[config.mk]
export PLATFORM = ihp-sg13g2
export DESIGN_NAME = mod_restoring16_16_flat
export DESIGN_NICKNAME = d
export VERILOG_FILES = /design/src/rtl/mod_restoring16_16_if.sv /design/src/rtl/mod_restoring16_16.sv /design/src/flat_wrapper.sv
export SDC_FILE = /design/constraint.sdc
export NUM_CORES = 1
export LEC_CHECK = 0
export ABC_AREA = 0
export BUFFER_PORTS_ARGS = -buffer_cell sg13g2_buf_2
export CORE_ASPECT_RATIO = 1.75
export CORE_MARGIN = 20
export CORE_UTILIZATION = 49
export DETAILED_ROUTE_END_ITERATION = 12
export PLACE_DENSITY = 0.82
export SLEW_MARGIN = 20
export SYNTH_ARGS = -nofsm -noshare
export SYNTH_HDL_FRONTEND = slang
export SYNTH_SLANG_ARGS = --single-unit
[constraint.sdc]
create_clock -name clk -period 2.2 [get_ports clk]
set_clock_uncertainty 0.1 [all_clocks]
set_input_delay 0.22 -clock clk [delete_from_list [all_inputs] [get_ports clk]]
set_output_delay 0.22 -clock clk [all_outputs]
set_load 0.05 [all_outputs]
[src/rtl/mod_restoring16_16_if.sv]
// rtl/mod_restoring16_16_if.sv - operand/result handshake bundle for the 16-bit modulus engine
interface mod_restoring16_16_if;
  logic [15:0] dd;
  logic [15:0] dv;
  logic        in_valid;
  logic        in_ready;
  logic [15:0] rm;
  logic [15:0] quo;
  logic        dz;
  logic        out_valid;
  logic        out_ready;

  modport master (
    output dd, dv, in_valid, out_ready,
    input  in_ready, rm, quo, dz, out_valid
  );

  modport slave (
    input  dd, dv, in_valid, out_ready,
    output in_ready, rm, quo, dz, out_valid
  );
endinterface

[src/rtl/mod_restoring16_16.sv]
// rtl/mod_restoring16_16.sv - multi-cycle 16/16 unsigned restoring divider (remainder and quotient)
module mod_restoring16_16 (
  input  logic                   clk,
  input  logic                   reset,
  mod_restoring16_16_if.slave    bus
);
  localparam logic [1:0] IDLE = 2'd0;
  localparam logic [1:0] CALC = 2'd1;
  localparam logic [1:0] DONE = 2'd2;

  logic [1:0]  state;
  logic [15:0] q;
  logic [15:0] d;
  logic [15:0] rem;
  logic [3:0]  count;
  logic        dz_flag;
  logic [16:0] r;
  logic [15:0] rem_sub;
  logic        sub_ok;

  // Compare must see the shifted-out bit, so it is 17 bits; the low 16 bits of r-d equal r[15:0]-d.
  always_comb begin
    r       = {rem, q[15]};
    sub_ok  = (r >= {1'b0, d});
    rem_sub = r[15:0] - d;
  end

  always_ff @(posedge clk or negedge reset) begin
    if (!reset) begin
      state   <= IDLE;
      q       <= 16'd0;
      d       <= 16'd0;
      rem     <= 16'd0;
      count   <= 4'd0;
      dz_flag <= 1'b0;
    end else begin
      case (state)
        IDLE: begin
          if (bus.in_valid) begin
            if (bus.dv == 16'd0) begin
              rem     <= bus.dd;
              q       <= 16'd0;
              dz_flag <= 1'b1;
              state   <= DONE;
            end else if (bus.dd < bus.dv) begin
              rem     <= bus.dd;
              q       <= 16'd0;
              dz_flag <= 1'b0;
              state   <= DONE;
            end else begin
              q       <= bus.dd;
              d       <= bus.dv;
              rem     <= 16'd0;
              count   <= 4'd0;
              dz_flag <= 1'b0;
              state   <= CALC;
            end
          end
        end
        CALC: begin
          if (sub_ok) begin
            rem <= rem_sub;
            q   <= {q[14:0], 1'b1};
          end else begin
            rem <= r[15:0];
            q   <= {q[14:0], 1'b0};
          end
          count <= count + 4'd1;
          if (count == 4'd15) begin
            state <= DONE;
          end
        end
        DONE: begin
          if (bus.out_ready) begin
            state <= IDLE;
          end
        end
        default: state <= IDLE;
      endcase
    end
  end

  // Result ports are gated by state so nothing partial ever leaks out.
  assign bus.in_ready  = (state == IDLE);
  assign bus.out_valid = (state == DONE);
  assign bus.rm        = (state == DONE) ? rem : 16'd0;
  assign bus.quo       = (state == DONE) ? q : 16'd0;
  assign bus.dz        = (state == DONE) ? dz_flag : 1'b0;
endmodule
[src/flat_wrapper.sv]
// flat-port wrapper written by rule: the top's interface ports become plain ports
module mod_restoring16_16_flat 
  (clk, reset, bus_dd, bus_dv, bus_in_valid, bus_out_ready, bus_in_ready, bus_rm, bus_quo, bus_dz, bus_out_valid);
  mod_restoring16_16_if bus_i ();
  input  logic clk;
  input  logic reset;
  input wire logic [$bits(bus_i.dd)-1:0] bus_dd;
  input wire logic [$bits(bus_i.dv)-1:0] bus_dv;
  input wire logic [$bits(bus_i.in_valid)-1:0] bus_in_valid;
  input wire logic [$bits(bus_i.out_ready)-1:0] bus_out_ready;
  output wire logic [$bits(bus_i.in_ready)-1:0] bus_in_ready;
  output wire logic [$bits(bus_i.rm)-1:0] bus_rm;
  output wire logic [$bits(bus_i.quo)-1:0] bus_quo;
  output wire logic [$bits(bus_i.dz)-1:0] bus_dz;
  output wire logic [$bits(bus_i.out_valid)-1:0] bus_out_valid;
  assign bus_i.dd = bus_dd;
  assign bus_i.dv = bus_dv;
  assign bus_i.in_valid = bus_in_valid;
  assign bus_i.out_ready = bus_out_ready;
  assign bus_in_ready = bus_i.in_ready;
  assign bus_rm = bus_i.rm;
  assign bus_quo = bus_i.quo;
  assign bus_dz = bus_i.dz;
  assign bus_out_valid = bus_i.out_valid;
  mod_restoring16_16 u_core (.clk(clk), .reset(reset), .bus(bus_i));
endmodule
[ihp-sg13g2_excerpts/config.mk]
# From ihp-sg13g2/config.mk (excerpt)
# A value set with ?= is a default, which the design's own settings replace.
export DONT_USE_CELLS += \
sg13g2_lgcp_1 \
sg13g2_sighold \
sg13g2_slgcp_1 \
sg13g2_dfrbp_2
export IO_PLACER_V ?= Metal2
export IO_PLACER_H ?= Metal3
export MIN_ROUTING_LAYER    ?= Metal2
export MAX_ROUTING_LAYER    ?= Metal5
[ihp-sg13g2_excerpts/tech.lef]
# From ihp-sg13g2/lef/sg13g2_tech.lef (excerpt)
LAYER Metal2
  TYPE ROUTING ;
  DIRECTION VERTICAL ;
  PITCH 0.48 ;
  WIDTH 0.20 ;
END Metal2
LAYER Metal3
  TYPE ROUTING ;
  DIRECTION HORIZONTAL ;
  PITCH 0.42 ;
  WIDTH 0.20 ;
END Metal3
LAYER Metal4
  TYPE ROUTING ;
  DIRECTION VERTICAL ;
  PITCH 0.48 ;
  WIDTH 0.20 ;
END Metal4
LAYER Metal5
  TYPE ROUTING ;
  DIRECTION HORIZONTAL ;
  PITCH 0.42 ;
  WIDTH 0.20 ;
END Metal5
# From ihp-sg13g2/lef/sg13g2_stdcell.lef (excerpt)
SITE CoreSite
  CLASS CORE ;
  SIZE 0.48 BY 3.78 ;
END CoreSite
[ihp-sg13g2_excerpts/setRC.tcl]
# From ihp-sg13g2/setRC.tcl (excerpt)
# Resistance in kohm and capacitance in pF, per um of wire. Final timing uses extracted values instead.
set_layer_rc -layer Metal2 -resistance 2.53519E-03 -capacitance 1.69121E-04
set_layer_rc -layer Metal3 -resistance 1.54329E-03 -capacitance 1.82832E-04
set_layer_rc -layer Metal4 -resistance 6.31424E-04 -capacitance 1.66454E-04
set_layer_rc -layer Metal5 -resistance 6.84051E-04 -capacitance 8.57431E-05
set_wire_rc -signal -resistance 2.07259E-03 -capacitance 1.73072E-04
set_wire_rc -clock -resistance 2.48603E-03 -capacitance 1.44812E-04
[ihp-sg13g2_excerpts/cells.lib]
/* Parts of the Liberty data used for synthesis and timing (excerpt, values as in the source). It
   holds, for a selection of cell families, the type with the most instances after synthesis of the
   first run. Some cells of the worst setup path after layout of the first run are included. Some of
   that path's arcs have their delay table, with only the index points near the path's slews and
   loads. Where several tables fit an arc's edges, the slowest sets its delay; tables that set no
   delay on this path are left out. Further tables are examples, with their first few index points
   only. Everything else is left out. */
/* ihp-sg13g2/lib/sg13g2_stdcell_typ_1p20V_25C.lib */
library (sg13g2_stdcell_typ_1p20V_25C) {
  delay_model : table_lookup;
  capacitive_load_unit (1,pf);
  leakage_power_unit : "1pW";
  time_unit : "1ns";
  voltage_unit : "1V";
  nom_temperature : 25;
  nom_voltage : 1.2;
  operating_conditions (sg13g2_stdcell_typ_1p20V_25C) {
    process : 1;
    temperature : 25;
    voltage : 1.2;
  }
  power_lut_template (POWER_7x7ds1) {
    variable_1 : input_transition_time;
    variable_2 : total_output_net_capacitance;
  }
  lu_table_template (TIMING_DELAY_7x7ds1) {
    variable_1 : input_net_transition;
    variable_2 : total_output_net_capacitance;
  }
  power_lut_template (passive_POWER_7x1ds1) {
    variable_1 : input_transition_time;
  }
  cell (sg13g2_a21oi_1) {
    area : 9.072;
    cell_leakage_power : 114.477;
    pin (Y) {
      direction : "output";
      function : "!((A1*A2)+B1)";
      max_capacitance : 0.3;
    }
    pin (A1) {
      direction : "input";
      capacitance : 0.00301392;
    }
    pin (A2) {
      direction : "input";
      capacitance : 0.00304949;
    }
    pin (B1) {
      direction : "input";
      capacitance : 0.00287829;
    }
  }
  cell (sg13g2_a22oi_1) {
    area : 10.8486;
    pin (Y) {
      direction : "output";
      function : "!((A1*A2)+(B1*B2))";
      max_capacitance : 0.3;
      timing () {
        related_pin : "A2";
        timing_sense : negative_unate;
        timing_type : combinational;
        when : "(A1 * B1)";
        cell_rise (TIMING_DELAY_7x7ds1) {
          index_1 ("0.0966, 0.174");
          index_2 ("0.001, 0.0234");
          values ( \
            "0.0914372, 0.225951", \
            "0.110246, 0.254308" \
          );
        }
      }
    }
    pin (A1) {
      direction : "input";
      capacitance : 0.00310361;
    }
    pin (A2) {
      direction : "input";
      capacitance : 0.00309569;
    }
    pin (B1) {
      direction : "input";
      capacitance : 0.00303787;
    }
    pin (B2) {
      direction : "input";
      capacitance : 0.00301539;
    }
  }
  cell (sg13g2_buf_2) {
    area : 9.072;
    pin (X) {
      direction : "output";
      function : "A";
      max_capacitance : 0.6;
      timing () {
        related_pin : "A";
        timing_sense : positive_unate;
        timing_type : combinational;
        cell_fall (TIMING_DELAY_7x7ds1) {
          index_1 ("0.0966, 0.174, 0.3294");
          index_2 ("0.001, 0.0468, 0.078");
          values ( \
            "0.0973287, 0.160149, 0.195372", \
            "0.121182, 0.185907, 0.221283", \
            "0.154834, 0.224317, 0.259635" \
          );
        }
      }
    }
    pin (A) {
      direction : "input";
      capacitance : 0.00261926;
    }
  }
  cell (sg13g2_dfrbpq_1) {
    area : 48.9888;
    cell_leakage_power : 510.516;
    pin (Q) {
      direction : "output";
      function : "IQ";
      max_capacitance : 0.3;
      timing () {
        related_pin : "CLK";
        timing_sense : non_unate;
        timing_type : rising_edge;
        cell_rise (TIMING_DELAY_7x7ds1) {
          index_1 ("0.0186, 0.0966");
          index_2 ("0.0234, 0.039");
          values ( \
            "0.221556, 0.264872", \
            "0.259702, 0.303134" \
          );
        }
      }
    }
    pin (CLK) {
      direction : "input";
      capacitance : 0.00276968;
      internal_power () {
        rise_power (passive_POWER_7x1ds1) {
          index_1 ("0.0186, 0.0966");
          values ( \
            "0.0110468, 0.0106605" \
          );
        }
      }
    }
    pin (D) {
      direction : "input";
      capacitance : 0.00141962;
    }
    pin (RESET_B) {
      direction : "input";
      capacitance : 0.00508666;
    }
    ff (IQ,IQN) {
      clear : "RESET_B'";
      clocked_on : "CLK";
      next_state : "D";
    }
  }
  cell (sg13g2_nor2_1) {
    area : 7.2576;
    cell_leakage_power : 82.9235;
    pin (Y) {
      direction : "output";
      function : "!(A+B)";
      max_capacitance : 0.3;
      internal_power () {
        related_pin : "B";
        rise_power (POWER_7x7ds1) {
          index_1 ("0.0186, 0.0966, 0.174");
          index_2 ("0.001, 0.0234, 0.039");
          values ( \
            "0.00214703, 0.00254861, 0.00255102", \
            "0.00206685, 0.00230515, 0.00233929", \
            "0.00221496, 0.00228389, 0.00230219" \
          );
        }
      }
    }
    pin (A) {
      direction : "input";
      capacitance : 0.00304068;
    }
    pin (B) {
      direction : "input";
      capacitance : 0.00291906;
    }
  }
  cell (sg13g2_o21ai_1) {
    area : 9.072;
    cell_leakage_power : 126.64;
    pin (Y) {
      direction : "output";
      function : "!((A1+A2)*B1)";
      max_capacitance : 0.3;
      timing () {
        related_pin : "B1";
        timing_sense : negative_unate;
        timing_type : combinational;
        when : "(!A1 * A2)";
        cell_rise (TIMING_DELAY_7x7ds1) {
          index_1 ("0.0966, 0.174");
          index_2 ("0.001, 0.0234");
          values ( \
            "0.049992, 0.147256", \
            "0.0625123, 0.18345" \
          );
        }
      }
    }
    pin (A1) {
      direction : "input";
      capacitance : 0.00337155;
    }
    pin (A2) {
      direction : "input";
      capacitance : 0.0033406;
    }
    pin (B1) {
      direction : "input";
      capacitance : 0.00320963;
    }
  }
}
The excerpt's cells in the synthesized netlist of the first run.
Instances and area: nor2_1 (count 69, area 500.8 um^2); dfrbpq_1 (count 55, area 2694.4 um^2); o21ai_1 (count 47, area 426.4 um^2); a21oi_1 (count 33, area 299.4 um^2); a22oi_1 (count 18, area 195.3 um^2); buf_2 (count 6, area 54.4 um^2); other types (32) (count 310, area 3242.3 um^2); total (count 538, area 7413.0 um^2).

Cell delays on the worst setup path of the routed design of the first run. With extracted wires. A load is pins plus wire; the timer also models wire resistance, so a delay can differ from the table's value at that load.

Kind: reg-to-reg. Clock arrival at the launching flip-flop: 0.1762 ns.

Arc by arc: dfrbpq_1 (arc CLK to Q, edges rise to rise, input wire delay 0.0000 ns, slew at the input 0.0293 ns, load capacitance 0.0251 pF, cell delay 0.2314 ns); nand2b_2 (arc A_N to Y, edges rise to rise, input wire delay 0.0001 ns, slew at the input 0.1077 ns, load capacitance 0.0272 pF, cell delay 0.1505 ns); nand4_1 (arc D to Y, edges rise to fall, input wire delay 0.0002 ns, slew at the input 0.0782 ns, load capacitance 0.0158 pF, cell delay 0.2215 ns); nor4_2 (arc C to Y, edges fall to rise, input wire delay 0.0003 ns, slew at the input 0.2018 ns, load capacitance 0.0070 pF, cell delay 0.1732 ns); a22oi_1 (arc B2 to Y, edges rise to fall, input wire delay 0.0001 ns, slew at the input 0.1362 ns, load capacitance 0.0237 pF, cell delay 0.1896 ns); o21ai_1 (arc B1 to Y, edges fall to rise, input wire delay 0.0006 ns, slew at the input 0.1636 ns, load capacitance 0.0111 pF, cell delay 0.1138 ns); a21oi_2 (arc A1 to Y, edges rise to fall, input wire delay 0.0001 ns, slew at the input 0.1448 ns, load capacitance 0.0513 pF, cell delay 0.2075 ns); buf_2 (arc A to X, edges fall to fall, input wire delay 0.0015 ns, slew at the input 0.1786 ns, load capacitance 0.0601 pF, cell delay 0.2007 ns); a22oi_1 (arc A2 to Y, edges fall to rise, input wire delay 0.0002 ns, slew at the input 0.1021 ns, load capacitance 0.0032 pF, cell delay 0.1059 ns); nand2b_1 (arc A_N to Y, edges rise to rise, input wire delay 0.0000 ns, slew at the input 0.0717 ns, load capacitance 0.0049 pF, cell delay 0.0863 ns); nand4_1 (arc D to Y, edges rise to fall, input wire delay 0.0000 ns, slew at the input 0.0570 ns, load capacitance 0.0020 pF, cell delay 0.1039 ns).

Data arrival time: 1.9638 ns. Required time: 2.1480 ns. Setup slack: 0.1843 ns.

==> results of run 1 <==
==> area by class of cell <==
type,instances,share of cell area (%)
Timing Repair Buffer,115,11.8
Multi-Input combinational cell,417,50.4
Clock buffer,9,2.61
Inverter,30,2.03
Clock inverter,1,0.0668
Sequential cell,55,33.1
==> sequential cells by signal, indices dropped and copies added, names as in the netlist <==
signal          cells
u_core.dz_flag      1
u_core.d           16
u_core.rem         16
u_core.q           16
u_core.state        2
u_core.count        4
==> per-stage QoR <==
step	instance area (µm²)	util (%)	setup slack [ns]
after floorplan	7410	-	0.601
after global placement	7930	53.9	0.263
after detailed placement	7930	53.9	0.200
after CTS	8150	55.4	0.183
after global routing	8150	55.4	0.0195
final	8150	55.4	0.184
==> layer usage <==
layer   vias to the layer above  routed length [µm]  track usage [%]  share of wire [%]
Metal1                     2055                   -                -                  -
Metal2                     1940                9080             25.7                 52
Metal3                      272                6810             11.7                 39
Metal4                        0                1550            0.173                8.9
Metal5                        -                   0                0                  0
==> power groups by stage <==
stage | sequential, mW | combinational [mW] | clock [mW]
2_1_floorplan | 2.26 | 2.53 | 0
3_3_place_gp | 2.41 | 2.85 | 0
3_5_place_dp | 2.43 | 2.94 | 0
4_1_cts | 2.42 | 2.97 | 0.552
5_1_grt | 2.47 | 3.29 | 0.584
6_report | 2.42 | 2.99 | 0.549
==> logic make-up after synthesis <==
group | Yosys count
mux | 12
simple gates | 260
flops | 55
buf+inv | 66
xor+xnor | 29
compound gates | 116
==> final timing paths <==
| kind | startpoint | to | slack, ns |
|---|---|---|---|
| max in group asynchronous | reset | u_core.rem[2] | 1.17 |
| worst max-delay path | u_core.rem[8] | u_core.rem[6] | 0.18 |
| worst max register to register | u_core.rem[8] | u_core.rem[6] | 0.18 |
| min in group asynchronous | reset | u_core.q[9] | 0.18 |
| worst min-delay path | bus_dv[15] | u_core.d[15] | 0.15 |
| worst min register to register | u_core.dz_flag | u_core.dz_flag | 0.20 |
==> Yosys cell counts, drive strengths merged <==
library cell and number:
a221oi 12, nand3b 1, nand3 4, nand2b 23, or2 3, dfrbpq 55
nor2 76, a22oi 18, inv 30, nor4 12, or4 1, and2 29
xnor2 22, nand4 5, and4 2, or3 2, nor3 43, nor2b 27
a21oi 35, nand2 32, o21ai 47, xor2 7, buf 36, mux2 12
a21o 4
==> worst reg2reg max path, stage delays in order, from the launching register on <==
cell and delay [ns]:
sg13g2_dfrbpq_1 0.23, sg13g2_nand2b_2 0.15, sg13g2_nand4_1 0.22, sg13g2_nor4_2 0.17, sg13g2_a22oi_1 0.19, sg13g2_o21ai_1 0.11
sg13g2_a21oi_2 0.21, sg13g2_buf_2 0.20, sg13g2_a22oi_1 0.11, sg13g2_nand2b_1 0.09, sg13g2_nand4_1 0.10
==> metrics, run 1 <==
share of post-route cells with drive strength above 1=15.8%; Worst Max-Slew Pin Slew=about 0.38 ns; portion of netlist area occupied by mux cells=2.96%; Cell Area, Synth=0.00741 mm²; footprint of the multi-input gates=just over 0.004 mm²; final slew viol count=0; first-pass iteration count of the detailed router=5; count of instances resized after the clock tree is built=0; slowest stage cell, crit path=sg13g2_dfrbpq_1; placed cells=around 620; number of buffers inserted by hold repair at cts=0; Avg WL per Cell=about 28 µm; largest cells by area after synthesis=sg13g2_dfrbpq_1 (36%), sg13g2_nor2_1 (6.8%), sg13g2_o21ai_1 (5.8%), sg13g2_nor3_1 (5.3%), sg13g2_xnor2_1 (4.3%); Clock Tree Root=sg13g2_buf_8; post-synthesis xor/xnor area fraction=~5.7%; largest driver fanout on the critical path=8; RD Place Congestion=roughly 0.53; Simple-Gate Fraction of Synth Area=a little under a third; count of clock tree sinks=between 50 and 60; initial antenna violation count=0; net switching share of the total power=a little under 40%; via count of the first global-routing pass=slightly below 4000; Die Span X=133 µm; post-synth cell types=38; via density per instance=~6.8; number of cells traversed by the worst register-to-register path=10; CP arrival=1.96 ns; CP Data Required Time=about 2.2 ns; Hold Crit Class=primary input to flop; clock period minus final worst setup slack=between 2 and 2.5 ns; Setup CP Type=flop to flop; post-synth top area share=a little over a third; worst slew margin relative to its limit=84.7%; Internal Pwr Total=approximately 3.6 mW; antenna fix cells=0; total net switching power=between 2 and 2.5 mW; total power=5.96 mW; initial detailed-routing violation count=slightly below 300; layout overhead on the synthesized area=9.91%; Comb pwr share=about 50%; clock tree from TritonCTS=built; post-synth top area cell=sg13g2_dfrbpq_1; global route total overflow=0; number of buffers between clock root and the deepest sink=2; compound-cell area share of the yosys netlist=between 15 and 20%; Startpoint Class=flop; instance count of the mapped netlist=about 540; total negative slack for setup checks=0 ns; CP bufs+invs=1; DIE AREA=0.0270 mm²; total via count in the routed design=4267; first-pass GRT wire length=~27000 µm; commonest cells after routing, fill and taps aside=sg13g2_buf_2 (71), sg13g2_nor2_1 (69), sg13g2_dfrbpq_1 (55), sg13g2_o21ai_1 (47), sg13g2_buf_1 (44); clock network latency to the later pin of the worst-skew pair=around 0.18 ns; floorplan die height=between 200 and 250 µm; starting density of the core=50.4%; leakage power total=~450 nW; std cell rows=42; number of setup buffers added after CTS=0; Max Freq=496 MHz; ANT nets after route=0; FF+latch area=~0.0027 mm²; average instance area after synthesis=13.8 µm²; total length of routed wires=between 15000 and 20000 µm; delay of the slowest critical-path stage=roughly 0.23 ns; critical path endpoint category=flop; clock slew seen by the registers of the worst setup and hold paths=~0.030 ns; max-fanout violation count=0; CTS H-Tree Depth=3; net count after synthesis=about 570; dominant delay contributor by cell family on the critical path=simple AND/OR/NAND/NOR gates; Post-Route Hold Slack=~0.15 ns; Hold Vio Cnt, Final=0; part of the total power dissipated in the clock network=between 9 and 10%; final-report setup violation count=0; GRT Overall Usage=about 9.0%; Synth warnings=1; most frequent standard cell in the layout excluding fill and tap cells=sg13g2_buf_2; period utilisation layout=roughly nine tenths; register share of total power=about two fifths; Seq cells post-synth=55; number of buffers inserted by port buffering=70; main combinational cell family by area after synthesis=simple AND/OR/NAND/NOR gates; Power per Cell Area=~730 mW/mm²; critical path, cell by cell=nand2b_2 > nand4_1 > nor4_2 > a22oi_1 > o21ai_1 > a21oi_2 > buf_2 > a22oi_1 > nand2b_1 > nand4_1; IO Pins=71; max-capacitance violation count=0; number of cells on the critical path=10; number of buffers created by CTS=9; Worst Hold Depth=3; Final Net Count=roughly 660; Non-Filler Instances=~630; fill count=852; largest vdd supply drop=between 0.009 and 0.01 V; pin count of the biggest net entering global routing=9; RSZ-0062 raised after global routing=no; outcome=finished, final reports clean; DRC=0; number of tap cells added at floorplan=0; HPWL after detailed placement=14200 µm; register area share after synthesis=36.3%; Std-Cell Core Area=around 0.015 mm²
No activity file was read; power rests on OpenSTA's default activity.
==> inputs of run 2 (changes only) <==
--- a/config.mk
+++ b/config.mk
@@ -12,6 +12,7 @@
 export CORE_UTILIZATION = 49
 export DETAILED_ROUTE_END_ITERATION = 12
 export PLACE_DENSITY = 0.82
+export RECOVER_POWER = 25
 export SLEW_MARGIN = 20
 export SYNTH_ARGS = -nofsm -noshare
 export SYNTH_HDL_FRONTEND = slang
==> run 2 against run 1 <==
Via count is essentially flat; critical path depth did not move; clock power hardly changed; worst setup slack barely moved; global-route usage is the same; fmax hardly changed; final area about the same.
==> metrics, run 2 (synthesis gave the netlist of run 1 again) <==
clock network latency to the later pin of the worst-skew pair=about 0.18 ns; antenna fix cells=0; Power per Cell Area=between 700 and 800 mW/mm²; layout overhead on the synthesized area=9.89%; number of buffers inserted by port buffering=70; total negative slack for setup checks=0 ns; share of post-route cells with drive strength above 1=between 15 and 20%; Regs by FF count=u_core.d x16, u_core.q x16, u_core.rem x16; delay of the slowest critical-path stage=0.23 ns; FF+latch area=0.00269 mm²; count of instances resized after the clock tree is built=0; via density per instance=about 6.8; Avg WL per Cell=between 20 and 30 µm; CP arrival=approximately 2.0 ns; clock slew seen by the registers of the worst setup and hold paths=about 0.03 ns; Std-Cell Core Area=between 0.01 and 0.015 mm²; via count of the first global-routing pass=a little under 4000; clock period minus final worst setup slack=roughly 2.0 ns; largest driver fanout on the critical path=8; DRC=0; final slew viol count=0; count of clock tree sinks=55; number of tap cells added at floorplan=0; total via count in the routed design=around 4300; clock tree from TritonCTS=built; CP bufs+invs=1; starting density of the core=between 50% and 60%; CTS H-Tree Depth=3; dominant delay contributor by cell family on the critical path=simple AND/OR/NAND/NOR gates; most frequent standard cell in the layout excluding fill and tap cells=sg13g2_buf_2; HPWL after detailed placement=14200 µm; pin count of the biggest net entering global routing=9; floorplan die height=~200 µm; Final Net Count=between 600 and 700; number of buffers between clock root and the deepest sink=2; global route total overflow=0; Metal2 layer usage reported by global route=between 20% and 30%; number of buffers inserted by hold repair at cts=0; Clock Tree Root=sg13g2_buf_8; IO Pins=slightly above 70; placed cells=about 620; number of setup buffers added after CTS=0; Hold Crit Class=primary input to flop; Startpoint Class=flop; first-pass iteration count of the detailed router=4; critical path, cell by cell=nand2b_2 > nand4_1 > nor4_2 > a22oi_1 > o21ai_1 > a21oi_2 > buf_2 > a22oi_1 > nand2b_1 > nand4_1; largest vdd supply drop=~0.0092 V; commonest cells after routing, fill and taps aside=sg13g2_buf_2 (70), sg13g2_nor2_1 (69), sg13g2_dfrbpq_1 (55), sg13g2_o21ai_1 (47), sg13g2_buf_1 (45); RSZ-0062 raised after global routing=no; initial detailed-routing violation count=just under 300; slowest stage cell, crit path=sg13g2_dfrbpq_1; fill count=between 800 and 900; DIE AREA=0.0270 mm²; final-report setup violation count=0; leakage power total=between 400 and 500 nW; std cell rows=42; global-route layer with the greatest usage=Metal2; Metal3 track demand over resource in global routing=a little under an eighth; first-pass GRT wire length=~27000 µm; total length of routed wires=17400 µm; Non-Filler Instances=627; GRT Overall Usage=under 10%; Worst Max-Slew Pin Slew=approximately 0.38 ns; footprint of the multi-input gates=approximately 0.0041 mm²; ANT nets after route=0; critical path endpoint category=flop; RD Place Congestion=about 0.53; initial antenna violation count=0; worst slew margin relative to its limit=84.7%; period utilisation layout=91.6%; outcome=finished, final reports clean; number of buffers created by CTS=9; max-capacitance violation count=0; CP Data Required Time=roughly 2.2 ns; Die Span X=~130 µm; Metal4 global-route usage=less than 1%; Max Freq=between 400 and 500 MHz; max-fanout violation count=0; Setup CP Type=flop to flop; Hold Vio Cnt, Final=0
## run 2: final timing paths
path                                 from  depth (start not counted)              to  slack [ns]
min reg2reg                u_core.dz_flag                          2  u_core.dz_flag        0.20
min                            bus_dv[15]                          3    u_core.d[15]        0.15
max in group asynchronous           reset                          4   u_core.rem[2]        1.09
max reg2reg                 u_core.rem[8]                         10   u_core.rem[6]        0.18
min in group asynchronous           reset                          1     u_core.q[9]        0.27
max                         u_core.rem[8]                         10   u_core.rem[6]        0.18
## run 2: cell type report
cell class	instances	area share, %
Clock buffer	9	2.61
Inverter	30	2.03
Clock inverter	1	0.0668
Multi-Input combinational cell	417	50.4
Timing Repair Buffer	115	11.8
Sequential cell	55	33.1
## run 2: tightest hold or removal path, stage by stage
cell and delay [ns]:
sg13g2_buf_2 0.08, sg13g2_inv_1 0.04, sg13g2_o21ai_1 0.05
## run 2: power by group
| group | switching, mW | internal, mW |
|---|---|---|
| Combinational | 1.75 | 1.24 |
| Sequential | 0.356 | 2.06 |
| Clock | 0.246 | 0.303 |
| Total | 2.35 | 3.61 |
## run 2: metrics by stage
| step | total power, mW | hold slack (ns) | util (%) | setup slack (ns) | cell area (µm²) |
|---|---|---|---|---|---|
| 2_1_floorplan | 4.80 | 0.162 | - | 0.601 | 7410 |
| 3_3_place_gp | 5.26 | 0.189 | 53.9 | 0.263 | 7930 |
| 3_5_place_dp | 5.37 | 0.184 | 53.9 | 0.200 | 7930 |
| 4_1_cts | 5.94 | 0.133 | 55.4 | 0.183 | 8150 |
| 5_1_grt | 6.34 | 0.142 | 55.4 | 0.0195 | 8150 |
| 6_report | 5.96 | 0.146 | 55.4 | 0.184 | 8150 |
## run 2: layer usage
metal   up-vias  wire length (µm)
Metal2     1937              9070
Metal5        -                 0
Metal1     2055                 -
Metal4        0              1550
Metal3      272              6800
==> inputs of run 3 (changes only) <==
--- a/config.mk
+++ b/config.mk
@@ -11,7 +11,7 @@
 export CORE_MARGIN = 20
 export CORE_UTILIZATION = 49
 export DETAILED_ROUTE_END_ITERATION = 12
-export PLACE_DENSITY = 0.82
+export PLACE_DENSITY_LB_ADDON = 0.25
 export RECOVER_POWER = 25
 export SLEW_MARGIN = 20
 export SYNTH_ARGS = -nofsm -noshare
==> run 3 against run 2 <==
Die area is the same; cell count grew 0.48%; first-iteration DRC count shrank 3.4%; critical path type unchanged; register-to-register slack gained 0.11 ns; routed wire length shrank 1.0%; critical endpoint is now u_core.rem[8].
==> metrics, run 3 (synthesis gave the netlist of run 1 again) <==
worst slew margin relative to its limit=between 80 and 90%; antenna fix cells=0; Hold Vio Cnt, Final=0; hold_sp=bus_dv[15]; share of post-route cells with drive strength above 1=between 15 and 20%; Startpoint Class=flop; Worst Max-Slew Pin Slew=approximately 0.33 ns; period utilisation layout=between 80% and 90%; pin count of the biggest net entering global routing=9; CTS H-Tree Depth=3; layout overhead on the synthesized area=10.2%; first-pass GRT wire length=~27000 µm; largest vdd supply drop=~0.0081 V; clock period minus final worst setup slack=about 1.9 ns; final slew viol count=0; Regs by FF count=u_core.d x16, u_core.q x16, u_core.rem x16; ANT nets after route=0; Std-Cell Core Area=0.0147 mm²; number of buffers created by CTS=9; Non-Filler Instances=630; most frequent standard cell in the layout excluding fill and tap cells=sg13g2_buf_2; outcome=finished, final reports clean; total negative slack for setup checks=0 ns; IO Pins=71; RSZ-0062 raised after global routing=no; CP arrival=approximately 1.8 ns; Avg WL per Cell=between 20 and 30 µm; number of cells traversed by the worst register-to-register path=10; number of tap cells added at floorplan=0; Clock Tree Root=sg13g2_buf_8; initial antenna violation count=0; Crit Reg-Reg Startpoint=u_core.d[6]; final-report setup violation count=0; RD Place Congestion=about 0.53; via density per instance=around 6.5; HPWL after detailed placement=14000 µm; placed cells=620; max-fanout violation count=0; number of setup buffers added after CTS=0; leakage power total=approximately 440 nW; Setup CP Type=flop to flop; initial detailed-routing violation count=about 290; Worst Hold Depth=3; clock tree from TritonCTS=built; number of buffers inserted by port buffering=70; DRC=0; Die Span X=about 130 µm; total via count in the routed design=between 4000 and 5000; end of the worst register-to-register path=u_core.rem[8]; DIE AREA=0.0270 mm²; register-to-register setup slack=0.30 ns; global route total overflow=0; count of instances resized after the clock tree is built=0; clock network latency to the later pin of the worst-skew pair=roughly 0.18 ns; Hold Crit Class=primary input to flop; via count of the first global-routing pass=~4000; commonest cells after routing, fill and taps aside=sg13g2_buf_2 (72), sg13g2_nor2_1 (69), sg13g2_dfrbpq_1 (55), sg13g2_o21ai_1 (47), sg13g2_buf_1 (46); worst hold endpoint=u_core.d[15]; Power per Cell Area=slightly above 700 mW/mm²; floorplan die height=203 µm; number of buffers inserted by hold repair at cts=0; Max Freq=~530 MHz; Final Net Count=667; critical path endpoint category=flop; clock slew seen by the registers of the worst setup and hold paths=0.03 ns; number of buffers between clock root and the deepest sink=2; total power=~6 mW; largest driver fanout on the critical path=8; count of clock tree sinks=between 50 and 60; max-capacitance violation count=0; std cell rows=42; total length of routed wires=between 15000 and 20000 µm; starting density of the core=50.4%; first-pass iteration count of the detailed router=5; CP Data Required Time=approximately 2.1 ns; GRT Overall Usage=around 8.8%
## run 3: cell types whose count changed in the layout (fill, tap and decap cells not counted), sizes merged
cell,previous run,this run
buf,124,127
## run 3: cell type report
| type | count | area, µm² |
|---|---|---|
| Timing Repair Buffer | 118 | 987 |
| Sequential cell | 55 | 2690 |
| Clock buffer | 9 | 212 |
| Fill cell | 877 | 6540 |
| Inverter | 30 | 165 |
| Clock inverter | 1 | 5.44 |
| Multi-Input combinational cell | 417 | 4110 |
## run 3: worst max path at each step
stage,from,to,slack [ns],cells after the start
floorplan,u_core.d[6],u_core.rem[12],0.60,10
global placement,bus_dv[14],u_core.count[2],0.30,11
detailed placement,bus_dv[14],u_core.count[0],0.25,11
CTS,u_core.d[6],u_core.rem[8],0.30,10
global route,u_core.rem[8],u_core.rem[6],0.15,10
finish,u_core.d[6],u_core.rem[8],0.30,10
## run 3: power by group
part | switching [mW] | internal [mW]
clock | 0.241 | 0.303
combinational | 1.72 | 1.25
sequential | 0.357 | 2.06
total | 2.32 | 3.62
## run 3: critical path, stage by stage (launching register included)
cell and delay [ns]:
sg13g2_dfrbpq_1 0.27, sg13g2_nor2b_1 0.17, sg13g2_nor3_1 0.07, sg13g2_or3_1 0.15, sg13g2_a22oi_1 0.21, sg13g2_o21ai_1 0.13, sg13g2_a21oi_2 0.22, sg13g2_buf_2 0.19
sg13g2_nor2_2 0.06, sg13g2_xnor2_1 0.10, sg13g2_o21ai_1 0.10
## run 3: per-stage QoR
step | utilization, % | instance area [µm²] | setup WS, ns | hold WS (ns)
after floorplan | - | 7410 | 0.601 | 0.162
after global placement | 54.1 | 7960 | 0.302 | 0.190
after detailed placement | 54.1 | 7960 | 0.247 | 0.203
after CTS | 55.6 | 8180 | 0.302 | 0.127
after global routing | 55.6 | 8170 | 0.154 | 0.128
final | 55.6 | 8170 | 0.298 | 0.138
## run 3: per-layer routing
metal	GRT usage, %	vias up	wire length [µm]
Metal4	0.0863	0	864
Metal5	0	-	0
Metal3	12.2	130	6900
Metal1	-	2065	-
Metal2	24.7	1902	9490
